===== src/rtl/gift_pkg.sv =====
// Shared definitions for the gift pipeline: kind encoding, level and timer widths.
package gift_pkg;

    typedef enum logic [2:0] {
        INC = 3'd0,
        DEC = 3'd1,
        SPU = 3'd2,
        SPD = 3'd3,
        HID = 3'd4,
        SOT = 3'd5,
        DRP = 3'd6,
        MUL = 3'd7
    } gift_kind_e;

    localparam int                LVL_W       = 2;
    localparam logic [LVL_W-1:0]  LVL_DEFAULT = 2'd1;
    localparam logic [LVL_W-1:0]  LVL_MAX     = 2'd3;
    localparam int                TMR_W       = 10;
    localparam int                CNT_W       = 8;

    typedef enum logic {
        TMR_IDLE,
        TMR_RUN
    } tmr_state_e;

    // Saturating one-step move of a level; never wraps at 0 or LVL_MAX.
    function automatic logic [LVL_W-1:0] lvl_step(input logic [LVL_W-1:0] lvl,
                                                  input logic             up);
        if (up)
            return (lvl == LVL_MAX) ? lvl : lvl + 1'b1;
        else
            return (lvl == '0) ? lvl : lvl - 1'b1;
    endfunction

endpackage


===== src/rtl/effect_timer.sv =====
// Reloadable frame-tick down-counter driving one timed effect flag.
//   state    | meaning
//   TMR_IDLE | count 0, effect off
//   TMR_RUN  | count > 0, effect on; decrements on tick
module effect_timer
    import gift_pkg::*;
#(
    parameter int DUR_TICKS = 600
) (
    input  logic clock,
    input  logic reset,
    input  logic clr,
    input  logic load,
    input  logic tick,
    output logic active
);

    tmr_state_e       state_q, state_d;
    logic [TMR_W-1:0] cnt_q, cnt_d;

    always_ff @(posedge clock) begin
        if (reset) begin
            state_q <= TMR_IDLE;
            cnt_q   <= '0;
        end else begin
            state_q <= state_d;
            cnt_q   <= cnt_d;
        end
    end

    always_comb begin
        state_d = state_q;
        cnt_d   = cnt_q;
        if (clr) begin
            state_d = TMR_IDLE;
            cnt_d   = '0;
        end else if (load && (DUR_TICKS != 0)) begin
            // Reload wins over a coincident tick; no accumulation.
            state_d = TMR_RUN;
            cnt_d   = TMR_W'(DUR_TICKS);
        end else if ((state_q == TMR_RUN) && tick) begin
            if (cnt_q <= TMR_W'(1)) begin
                state_d = TMR_IDLE;
                cnt_d   = '0;
            end else begin
                cnt_d   = cnt_q - 1'b1;
            end
        end
    end

    assign active = (state_q == TMR_RUN);

endmodule


===== src/rtl/gift_effect_ctrl.sv =====
// Turns caught-gift events into paddle/ball/brick effect state; lost clears effects.
module gift_effect_ctrl #(
    parameter int                          DUR_TICKS   = 600,
    parameter logic [gift_pkg::LVL_W-1:0]  LVL_DEFAULT = gift_pkg::LVL_DEFAULT
) (
    input  logic                        clock,
    input  logic                        reset,
    input  logic                        tick,
    input  logic                        lost,
    input  logic                        catch_valid,
    input  logic [2:0]                  catch_kind,
    output logic [gift_pkg::LVL_W-1:0]  pd_level,
    output logic [gift_pkg::LVL_W-1:0]  spd_level,
    output logic                        hide_on,
    output logic                        shoot_on,
    output logic                        drop_req,
    output logic                        multi_req,
    output logic [gift_pkg::CNT_W-1:0]  caught_cnt
);
    import gift_pkg::*;

    logic [LVL_W-1:0] pd_q, pd_d;
    logic [LVL_W-1:0] spd_q, spd_d;
    logic             drop_q, drop_d;
    logic             multi_q, multi_d;
    logic [CNT_W-1:0] cnt_q, cnt_d;
    logic             accept;
    gift_kind_e       kind;

    // A catch coincident with lost is dropped entirely.
    assign accept = catch_valid && !lost;
    assign kind   = gift_kind_e'(catch_kind);

    always_ff @(posedge clock) begin
        if (reset) begin
            pd_q    <= LVL_DEFAULT;
            spd_q   <= LVL_DEFAULT;
            drop_q  <= 1'b0;
            multi_q <= 1'b0;
            cnt_q   <= '0;
        end else begin
            pd_q    <= pd_d;
            spd_q   <= spd_d;
            drop_q  <= drop_d;
            multi_q <= multi_d;
            cnt_q   <= cnt_d;
        end
    end

    always_comb begin
        pd_d    = pd_q;
        spd_d   = spd_q;
        drop_d  = 1'b0;
        multi_d = 1'b0;
        cnt_d   = cnt_q;
        if (lost) begin
            pd_d  = LVL_DEFAULT;
            spd_d = LVL_DEFAULT;
        end else if (catch_valid) begin
            unique case (kind)
                INC:     pd_d    = lvl_step(pd_q, 1'b1);
                DEC:     pd_d    = lvl_step(pd_q, 1'b0);
                SPU:     spd_d   = lvl_step(spd_q, 1'b1);
                SPD:     spd_d   = lvl_step(spd_q, 1'b0);
                DRP:     drop_d  = 1'b1;
                MUL:     multi_d = 1'b1;
                default: ;
            endcase
            if (cnt_q != {CNT_W{1'b1}})
                cnt_d = cnt_q + 1'b1;
        end
    end

    effect_timer #(.DUR_TICKS(DUR_TICKS)) u_hide_tmr (
        .clock  (clock),
        .reset  (reset),
        .clr    (lost),
        .load   (accept && (kind == HID)),
        .tick   (tick),
        .active (hide_on)
    );

    effect_timer #(.DUR_TICKS(DUR_TICKS)) u_shoot_tmr (
        .clock  (clock),
        .reset  (reset),
        .clr    (lost),
        .load   (accept && (kind == SOT)),
        .tick   (tick),
        .active (shoot_on)
    );

    assign pd_level   = pd_q;
    assign spd_level  = spd_q;
    assign drop_req   = drop_q;
    assign multi_req  = multi_q;
    assign caught_cnt = cnt_q;

endmodule

===== config.mk =====
export PLATFORM = asap7
export DESIGN_NAME = gift_effect_ctrl
export DESIGN_NICKNAME = d
export VERILOG_FILES = /design/src/rtl/gift_pkg.sv /design/src/rtl/effect_timer.sv /design/src/rtl/gift_effect_ctrl.sv
export SDC_FILE = /design/constraint.sdc
export NUM_CORES = 1
export LEC_CHECK = 0
export BUFFER_PORTS_ARGS = -buffer_cell BUFx2_ASAP7_75t_R
export CAP_MARGIN = 30
export CORE_UTILIZATION = 63
export CORNER = BC
export DETAILED_ROUTE_END_ITERATION = 10
export GPL_ROUTABILITY_DRIVEN = 0
export GPL_TIMING_DRIVEN = 1
export PLACE_DENSITY = 0.95
export SLEW_MARGIN = 10
export SYNTH_ARGS = -nofsm -noshare
export SYNTH_HDL_FRONTEND = slang
export SYNTH_SLANG_ARGS = --single-unit

===== constraint.sdc =====
# times in ps, capacitances in fF
create_clock -name clock -period 330 [get_ports clock]
set_input_delay 66 -clock clock [delete_from_list [all_inputs] [get_ports clock]]
set_output_delay 66 -clock clock [all_outputs]
set_load 0.5 [all_outputs]

==> flow_summary.json, run 1 <==
{
  "grt_first_pass_wirelength_um": 763,
  "power.internal_mw": 0.210,
  "vias": 2006,
  "drc": 0,
  "drtAntennaViolNets": 0,
  "final_util": 0.725,
  "path_clk_slew_ps": 24,
  "cts_tree": "built",
  "postCtsHoldBufs": 0,
  "maxSlewViolCount": 0,
  "swShare": 0.250,
  "ys_seq_elements": 36,
  "p_leak_nw": 20.2,
  "cts_made_buffers": 5,
  "place_ws_ps": 129,
  "grt_max_degree": 16,
  "cp_slowest_stage_delay_ps": 41,
  "cp_cell_sequence": "INVx1, BUFx2",
  "syn_nets": 227,
  "drt_iter0_markers": 47,
  "dr.pass1.iters": 4,
  "die-area_um2": 75.8,
  "max_freq_mhz": 5260,
  "ios": 24,
  "worst-path-buf-inv": 2,
  "synth_cell_type_count": 27,
  "rows": 24,
  "worstHoldPathType": "in2reg",
  "cp-start-kind": "flop",
  "cts_setup_buffers": 0,
  "timing.slew.headroom": 0.778,
  "period_minus_slack_ps": 190,
  "coreArea_um2": 43.0,
  "num_antenna_cells": 0,
  "grt_overflow_total": 0,
  "p_per_area_nw_per_um2": 8980,
  "worstSetupEndpointType": "output pin",
  "clk_latency_ps": 38,
  "yosysWarnings": 1,
  "reg2reg_slack_ps": 160,
  "syn_to_final_growth_pct": 10.0,
  "pwr-share-clk": 0.316,
  "grt.total_usage": 0.0763,
  "grt_pass1_vias": 1834,
  "final_nets": 248,
  "rsz0062_at_grt": "no",
  "cts_max_level": 2,
  "cp_slowest_cell": "DFFHQNx1",
  "setup_ws_ps": 140,
  "vias_per_cell": 6.97,
  "setup_violations": 0,
  "routedWlPerCell_um": 1.58,
  "clkSinkCount": 36,
  "synth_cells": 219,
  "numPortBuffers": 23,
  "seq_area_frac_synth": 0.370,
  "r2r-end": "u_shoot_tmr.cnt_q[7]$_SDFFE_PP0P_",
  "fin_crit_sh": 0.576,
  "holdPathStages": 2,
  "path_delay_family": "buffers and inverters",
  "fillers": 205,
  "peakVddDrop_mv": 1.75,
  "arrival_ps": 124,
  "p_switching_mw": 0.0700,
  "drt-total-wl_um": 454,
  "worstPathMaxFanout": 8,
  "hold_violations": 0,
  "tightest_slew_ps": 71.0,
  "synth_area_um2": 28.3,
  "sequentialPowerShare": 0.596,
  "dieHeight_um": 8.71,
  "combPwrFrac": 0.088,
  "fin_area_um2": 31.2,
  "die_w_um": 8.71,
  "cts-root-buf": "BUFx2",
  "maxCapViolCount": 0,
  "initial_core_util": 0.659,
  "cts_resized": 0,
  "crit_required_ps": 264,
  "layout-drive-gt1-share": 0.350,
  "clockBufferDepth": 2,
  "critPathKind": "reg2out",
  "syn-mean-instance-area_um2": 0.129,
  "regToRegStartpoint": "u_shoot_tmr.cnt_q[1]$_SDFFE_PP0P_",
  "status": "completed",
  "holdCritStartpoint": "reset",
  "tns_ps": 0,
  "place_area_um2": 30.6,
  "reg2reg_depth": 4,
  "dp_hpwl_um": 341,
  "hold_end": "caught_cnt[7]$_SDFFE_PP0P_",
  "layout_commonest_cell": "DFFHQNx1",
  "final_cell_mix": "36 x DFFHQNx1, 28 x BUFx2, 25 x INVx1",
  "fin_skew_ps": 3.09
}
## flip-flops by register name, indices dropped and copies added (netlist names)
name                cells
u_hide_tmr.active       1
drop_req                1
spd_level               2
multi_req               1
u_hide_tmr.cnt_q       10
caught_cnt              8
u_shoot_tmr.cnt_q      10
u_shoot_tmr.active      1
pd_level                2
## through the flow
stage / power [mW] / instances / hold WS, ps
final: 0.280 / 288 / 42.4
after global routing: 0.285 / 288 / 41.1
after CTS: 0.280 / 288 / 40.8
after detailed placement: 0.198 / 281 / 47.6
after global placement: 0.198 / 281 / 47.3
after floorplan: 0.196 / 219 / 43.8
## metal layers
| metal | wire [µm] | track usage | share of wire | vias to the layer above |
|---|---|---|---|---|
| M5 | 11 | 0.0215 | 0.024 | 0 |
| M3 | 223 | 0.147 | 0.49 | 101 |
| M7 | 0 | 0 | 0 | - |
| M1 | - | - | - | 815 |
| M4 | 42 | 0.0297 | 0.093 | 18 |
| M6 | 0 | 0 | 0 | 0 |
| M2 | 177 | 0.172 | 0.39 | 1072 |
## kinds of logic after synthesis
group	after synthesis	share of synthesized area
flops	36	0.370
compound gates	46	0.182
buf+inv	35	0.0700
simple gates	91	0.316
xor+xnor	11	0.0622
## how the worst max path moves through the flow
| stage | from | to | cells past startpoint |
|---|---|---|---|
| 2_1_floorplan | reset | u_shoot_tmr.cnt_q[6]$_SDFFE_PP0P_ | 5 |
| 3_5_place_dp | catch_kind[2] | u_hide_tmr.cnt_q[2]$_SDFFE_PP0P_ | 5 |
| 4_1_cts | u_shoot_tmr.active$_SDFFE_PP0P_ | shoot_on | 2 |
| 6_report | u_shoot_tmr.active$_SDFFE_PP0P_ | shoot_on | 2 |
| 5_1_grt | u_shoot_tmr.active$_SDFFE_PP0P_ | shoot_on | 2 |
| 3_3_place_gp | catch_kind[2] | u_hide_tmr.cnt_q[1]$_SDFFE_PP0P_ | 5 |
## final cells by class
| type | count | area, µm² | area share |
|---|---|---|---|
| Clock buffer | 7 | 0.598 | 0.0192 |
| Tap cell | 48 | 1.40 | 0.0449 |
| Timing Repair Buffer | 23 | 1.68 | 0.0538 |
| Multi-Input combinational cell | 148 | 15.9 | 0.509 |
| Inverter | 26 | 1.15 | 0.0369 |
| Sequential cell | 36 | 10.5 | 0.337 |
## cell usage after synthesis
cell	n	area [µm²]
AND2x2	17	1.49
AND3x1	11	0.962
AND4x1	12	1.22
AND4x2	1	0.117
AND5x1	10	1.17
AO21x1	14	1.22
AO221x2	1	0.160
AOI21x1	10	1.17
BUFx2	5	0.365
BUFx3	2	0.175
BUFx6f	2	0.292
DFFHQNx1	36	10.5
INVx1	25	1.09
INVx2	1	0.0583
NAND2x1	9	0.787
NAND3x1	4	0.642
NOR2x1	11	0.962
OA211x2	5	0.583
OA21x2	11	1.12
OA31x2	3	0.656
OAI21x1	2	0.233
OR2x2	3	0.262
OR3x1	3	0.262
OR4x1	6	0.612
OR4x2	1	0.117
OR5x1	3	0.350
XNOR2x2	11	1.76
## power groups by stage
stage,sequential (mW),combinational (mW),clock (mW)
2_1_floorplan,0.174,0.0222,0
3_3_place_gp,0.174,0.0244,0
3_5_place_dp,0.174,0.0246,0
4_1_cts,0.167,0.0247,0.0886
5_1_grt,0.167,0.0259,0.0921
6_report,0.167,0.0247,0.0884
Power figures use the tool's default switching activity.
==> run 2: changes to the inputs <==
--- a/config.mk
+++ b/config.mk
@@ -7,12 +7,12 @@
 export LEC_CHECK = 0
 export BUFFER_PORTS_ARGS = -buffer_cell BUFx2_ASAP7_75t_R
 export CAP_MARGIN = 30
-export CORE_UTILIZATION = 63
+export CORE_UTILIZATION = 58
 export CORNER = BC
 export DETAILED_ROUTE_END_ITERATION = 10
 export GPL_ROUTABILITY_DRIVEN = 0
 export GPL_TIMING_DRIVEN = 1
-export PLACE_DENSITY = 0.95
+export PLACE_DENSITY = 0.91
 export SLEW_MARGIN = 10
 export SYNTH_ARGS = -nofsm -noshare
 export SYNTH_HDL_FRONTEND = slang
==> constraint.sdc (replaced) <==
# times in ps, capacitances in fF
create_clock -name clock -period 200 [get_ports clock]
set_input_delay 40 -clock clock [delete_from_list [all_inputs] [get_ports clock]]
set_output_delay 40 -clock clock [all_outputs]
set_load 0.5 [all_outputs]
==> flow_summary.json, run 2 (same netlist as run 1, synthesis figures left out) <==
{
  "layout-drive-gt1-share": 0.353,
  "maxSlewViolCount": 0,
  "worstSetupEndpointType": "flop",
  "cts_tree": "built",
  "reg2reg_depth": 4,
  "fin_crit_sh": 0.836,
  "hold_ws_ps": 17.4,
  "worstHoldPathType": "in2reg",
  "wl_m3_um": 225,
  "routedLengthm2_um": 175,
  "final_util": 0.670,
  "rsz0062_at_grt": "no",
  "path_delay_family": "simple AND/OR/NAND/NOR gates",
  "drt_iter0_markers": 44,
  "worstPathMaxFanout": 5,
  "die_w_um": 8.99,
  "cts_max_level": 2,
  "reg2reg_slack_ps": 33,
  "drc": 0,
  "cts-root-buf": "BUFx2",
  "place_ws_ps": 26.4,
  "dr.pass1.iters": 4,
  "cts_setup_buffers": 0,
  "vias": 1991,
  "p_per_area_nw_per_um2": 13900,
  "numPortBuffers": 23,
  "fin_skew_ps": 2.82,
  "maxCapViolCount": 0,
  "num_antenna_cells": 0,
  "status": "completed",
  "clockBufferDepth": 2,
  "arrival_ps": 200,
  "grt_overflow_total": 0,
  "cp_slowest_cell": "DFFHQNx1",
  "setup_ws_ps": 32.8,
  "grt_max_degree": 16,
  "tightest_slew_ps": 55.0,
  "grt_first_pass_wirelength_um": 804,
  "holdPathStages": 2,
  "hold_violations": 0,
  "period_minus_slack_ps": 167,
  "tns_ps": 0,
  "worst-path-buf-inv": 0,
  "setup_violations": 0,
  "syn_to_final_growth_pct": 10.3,
  "coreArea_um2": 46.7,
  "clkSinkCount": 36,
  "cts_resized": 0,
  "die-area_um2": 80.8,
  "ios": 24,
  "initial_core_util": 0.608,
  "max_freq_mhz": 5980,
  "final_nets": 251,
  "routedWlPerCell_um": 1.59,
  "cp_cell_sequence": "AND3x1, AND5x1, XNOR2x2, AND2x2",
  "clk_latency_ps": 37,
  "rows": 25,
  "cts_made_buffers": 5,
  "drtAntennaViolNets": 0,
  "final_cell_mix": "36 x DFFHQNx1, 28 x BUFx2, 25 x INVx1",
  "wl_m4_um": 48,
  "postCtsHoldBufs": 0,
  "drt-total-wl_um": 464,
  "path_clk_slew_ps": 23,
  "peakVddDrop_mv": 3.44,
  "cp-start-kind": "flop",
  "vias_per_cell": 6.84,
  "cp_slowest_stage_delay_ps": 50,
  "critPathKind": "reg2reg",
  "fin_total_pwr_mw": 0.434,
  "dieHeight_um": 8.99,
  "crit_required_ps": 233,
  "layout_commonest_cell": "DFFHQNx1",
  "dp_hpwl_um": 339,
  "p_leak_nw": 20.4,
  "timing.slew.headroom": 0.828,
  "grt_pass1_vias": 1940,
  "path_depth": 4,
  "grt.total_usage": 0.0779
}
## run 2: metrics by stage
step	instances	area, µm²
3_5_place_dp	286	30.9
3_3_place_gp	286	30.9
4_1_cts	291	31.3
5_1_grt	291	31.3
2_1_floorplan	219	28.3
6_report	291	31.3
## run 2: path summary, 6_finish.rpt
kind | startpoint | to
max | u_shoot_tmr.cnt_q[0]$_SDFFE_PP0P_ | u_shoot_tmr.cnt_q[7]$_SDFFE_PP0P_
min | reset | caught_cnt[7]$_SDFFE_PP0P_
max reg2reg | u_shoot_tmr.cnt_q[0]$_SDFFE_PP0P_ | u_shoot_tmr.cnt_q[7]$_SDFFE_PP0P_
min reg2reg | pd_level[1]$_SDFFE_PP0P_ | pd_level[1]$_SDFFE_PP0P_
## run 2: layout make-up
type                            count  area (µm²)
Clock buffer                        5       0.365
Fill cell                         258        15.4
Inverter                           26        1.15
Multi-Input combinational cell    148        15.9
Sequential cell                    36        10.5
Tap cell                           50        1.46
Timing Repair Buffer               26        1.94
## run 2: metal layers
layer	part of all wire	vias to the layer above	track usage
M3	0.48	108	0.155
M7	0	-	0
M1	-	819	-
M6	0	0	0
M5	0.032	0	0.0209
M4	0.10	21	0.0367
M2	0.38	1043	0.165
## run 2: power by group
group	total (mW)	switching, mW	internal [mW]
sequential	0.275	0.00277	0.273
combinational	0.0415	0.0248	0.0166
clock	0.117	0.0833	0.0341
==> run 3: changes to the inputs <==
--- a/config.mk
+++ b/config.mk
@@ -7,12 +7,12 @@
 export LEC_CHECK = 0
 export BUFFER_PORTS_ARGS = -buffer_cell BUFx2_ASAP7_75t_R
 export CAP_MARGIN = 30
-export CORE_UTILIZATION = 58
+export CORE_UTILIZATION = 53
 export CORNER = BC
 export DETAILED_ROUTE_END_ITERATION = 10
 export GPL_ROUTABILITY_DRIVEN = 0
 export GPL_TIMING_DRIVEN = 1
-export PLACE_DENSITY = 0.91
+export PLACE_DENSITY = 0.88
 export SLEW_MARGIN = 10
 export SYNTH_ARGS = -nofsm -noshare
 export SYNTH_HDL_FRONTEND = slang
==> constraint.sdc (replaced) <==
# times in ps, capacitances in fF
create_clock -name clock -period 140 [get_ports clock]
set_input_delay 28 -clock clock [delete_from_list [all_inputs] [get_ports clock]]
set_output_delay 28 -clock clock [all_outputs]
set_load 0.5 [all_outputs]
==> flow_summary.json, run 3 (same netlist as run 1, synthesis figures left out) <==
{
  "reg2reg_depth": 4,
  "cts_tree": "built",
  "grt.total_usage": 0.0917,
  "p_leak_nw": 32.1,
  "drtAntennaViolNets": 0,
  "clkSinkCount": 36,
  "p_switching_mw": 0.186,
  "critPathLaunch": "caught_cnt[0]$_SDFFE_PP0P_",
  "swShare": 0.256,
  "cts_max_level": 2,
  "routedWlPerCell_um": 1.72,
  "worst-path-buf-inv": 0,
  "reg2reg_slack_ps": -19,
  "cp_slowest_stage_delay_ps": 41,
  "vias_per_cell": 6.68,
  "rsz0062_at_grt": "yes",
  "peakVddDrop_mv": 4.18,
  "rows": 26,
  "critPathKind": "reg2reg",
  "place_ws_ps": -21.8,
  "crit_required_ps": 173,
  "coreArea_um2": 50.8,
  "tightest_slew_ps": 50.0,
  "violations": "setup timing",
  "combPwrFrac": 0.123,
  "drc": 0,
  "initial_core_util": 0.558,
  "maxCapViolCount": 0,
  "pwr-share-clk": 0.339,
  "max_freq_mhz": 6270,
  "regToRegStartpoint": "caught_cnt[0]$_SDFFE_PP0P_",
  "ios": 24,
  "path_depth": 4,
  "grt_pass1_vias": 2281,
  "grt_overflow_total": 0,
  "drt_iter0_markers": 33,
  "grt_first_pass_wirelength_um": 1010,
  "num_antenna_cells": 0,
  "tns_ps": -265,
  "r2r-end": "caught_cnt[6]$_SDFFE_PP0P_",
  "worstSetupEndpointType": "flop",
  "cp-start-kind": "flop",
  "cts-root-buf": "BUFx2",
  "grt_max_degree": 16,
  "p_per_area_nw_per_um2": 18200,
  "dieHeight_um": 9.31,
  "drt-total-wl_um": 634,
  "clk_latency_ps": 41,
  "place_area_um2": 36.9,
  "maxSlewViolCount": 0,
  "crit_path_end": "caught_cnt[6]$_SDFFE_PP0P_",
  "fin_skew_ps": 4.49,
  "sequentialPowerShare": 0.538,
  "die_w_um": 9.31,
  "cp_cell_sequence": "OR4x1, OR5x1, XNOR2x2, AND2x2",
  "numPortBuffers": 23,
  "final_cell_mix": "82 x BUFx3, 34 x DFFHQNx1, 17 x INVx1, 17 x AND2x2, 15 x BUFx2",
  "worstHoldPathType": "in2reg",
  "cp_slowest_cell": "DFFHQNx1",
  "power.internal_mw": 0.543,
  "period_minus_slack_ps": 159,
  "fin_area_um2": 40.2,
  "syn_to_final_growth_pct": 41.8,
  "routedLengthm2_um": 220,
  "hold_violations": 0,
  "path_clk_slew_ps": 28,
  "die-area_um2": 86.7,
  "status": "finished, violations left",
  "fin_total_pwr_mw": 0.730,
  "final_util": 0.791,
  "final_nets": 323,
  "hold_ws_ps": 10.3,
  "arrival_ps": 192,
  "dr.pass1.iters": 3,
  "setup_violations": 38,
  "layout_commonest_cell": "BUFx3",
  "wl_m4_um": 54,
  "fin_cells": 368,
  "fin_crit_sh": 1.14,
  "dp_hpwl_um": 415,
  "layout-drive-gt1-share": 0.573,
  "worstPathMaxFanout": 4,
  "wl_m3_um": 336,
  "cts_made_buffers": 5,
  "setup_ws_ps": -19.4,
  "path_delay_family": "simple AND/OR/NAND/NOR gates",
  "timing.slew.headroom": 0.844,
  "clockBufferDepth": 2,
  "vias": 2460,
  "dp.cells": 341
}
run 3: changes by cell type in the layout (fill, tap and decap cells not counted), sizes merged:
cell | previous run | this run
INV | 26 | 27
BUF | 31 | 105
run 3: layout make-up:
class	instances	area (µm²)
Multi-Input combinational cell	148	17.2
Fill cell	181	10.6
Sequential cell	36	10.5
Timing Repair Buffer	98	8.85
Tap cell	52	1.52
Inverter	26	1.30
Clock buffer	7	0.671
Clock inverter	1	0.0729
run 3: layer usage:
layer | global-route usage | share of wire
M2 | 0.186 | 0.35
M3 | 0.197 | 0.53
M4 | 0.0352 | 0.085
M5 | 0.0259 | 0.035
M6 | 0 | 0
M7 | 0 | 0
run 3: worst min-delay path: stages:
cell and delay [ps]:
BUFx2 13, BUFx3 16, NOR2x1 9
run 3: repair_timing:
action	CTS	global route
setup endpoints to repair	37	41
hold endpoints to repair	0	0
setup buffers	12	8
hold buffers	0	0
pin swaps	28	18
resized for setup	26	6
run 3: how the worst min path moves through the flow:
stage                                           startpoint                           endpoint  slack, ps  depth (start not counted)
after global routing                                 reset         caught_cnt[7]$_SDFFE_PP0P_          8                          3
after global placement    u_hide_tmr.cnt_q[9]$_SDFFE_PP0P_   u_hide_tmr.cnt_q[9]$_SDFFE_PP0P_         45                          2
final                                                reset         caught_cnt[7]$_SDFFE_PP0P_         10                          3
after detailed placement  u_hide_tmr.cnt_q[9]$_SDFFE_PP0P_   u_hide_tmr.cnt_q[9]$_SDFFE_PP0P_         45                          2
after CTS                                            reset         caught_cnt[7]$_SDFFE_PP0P_         10                          3
after floorplan                                       lost  u_shoot_tmr.cnt_q[9]$_SDFFE_PP0P_         37                          2
run 3: power groups by stage:
stage,Sequential (mW),Clock (mW),Combinational (mW)
2_1_floorplan,0.409,0,0.0552
3_3_place_gp,0.408,0,0.0785
3_5_place_dp,0.408,0,0.0792
4_1_cts,0.393,0.246,0.0854
5_1_grt,0.393,0.258,0.0930
6_report,0.392,0.247,0.0900
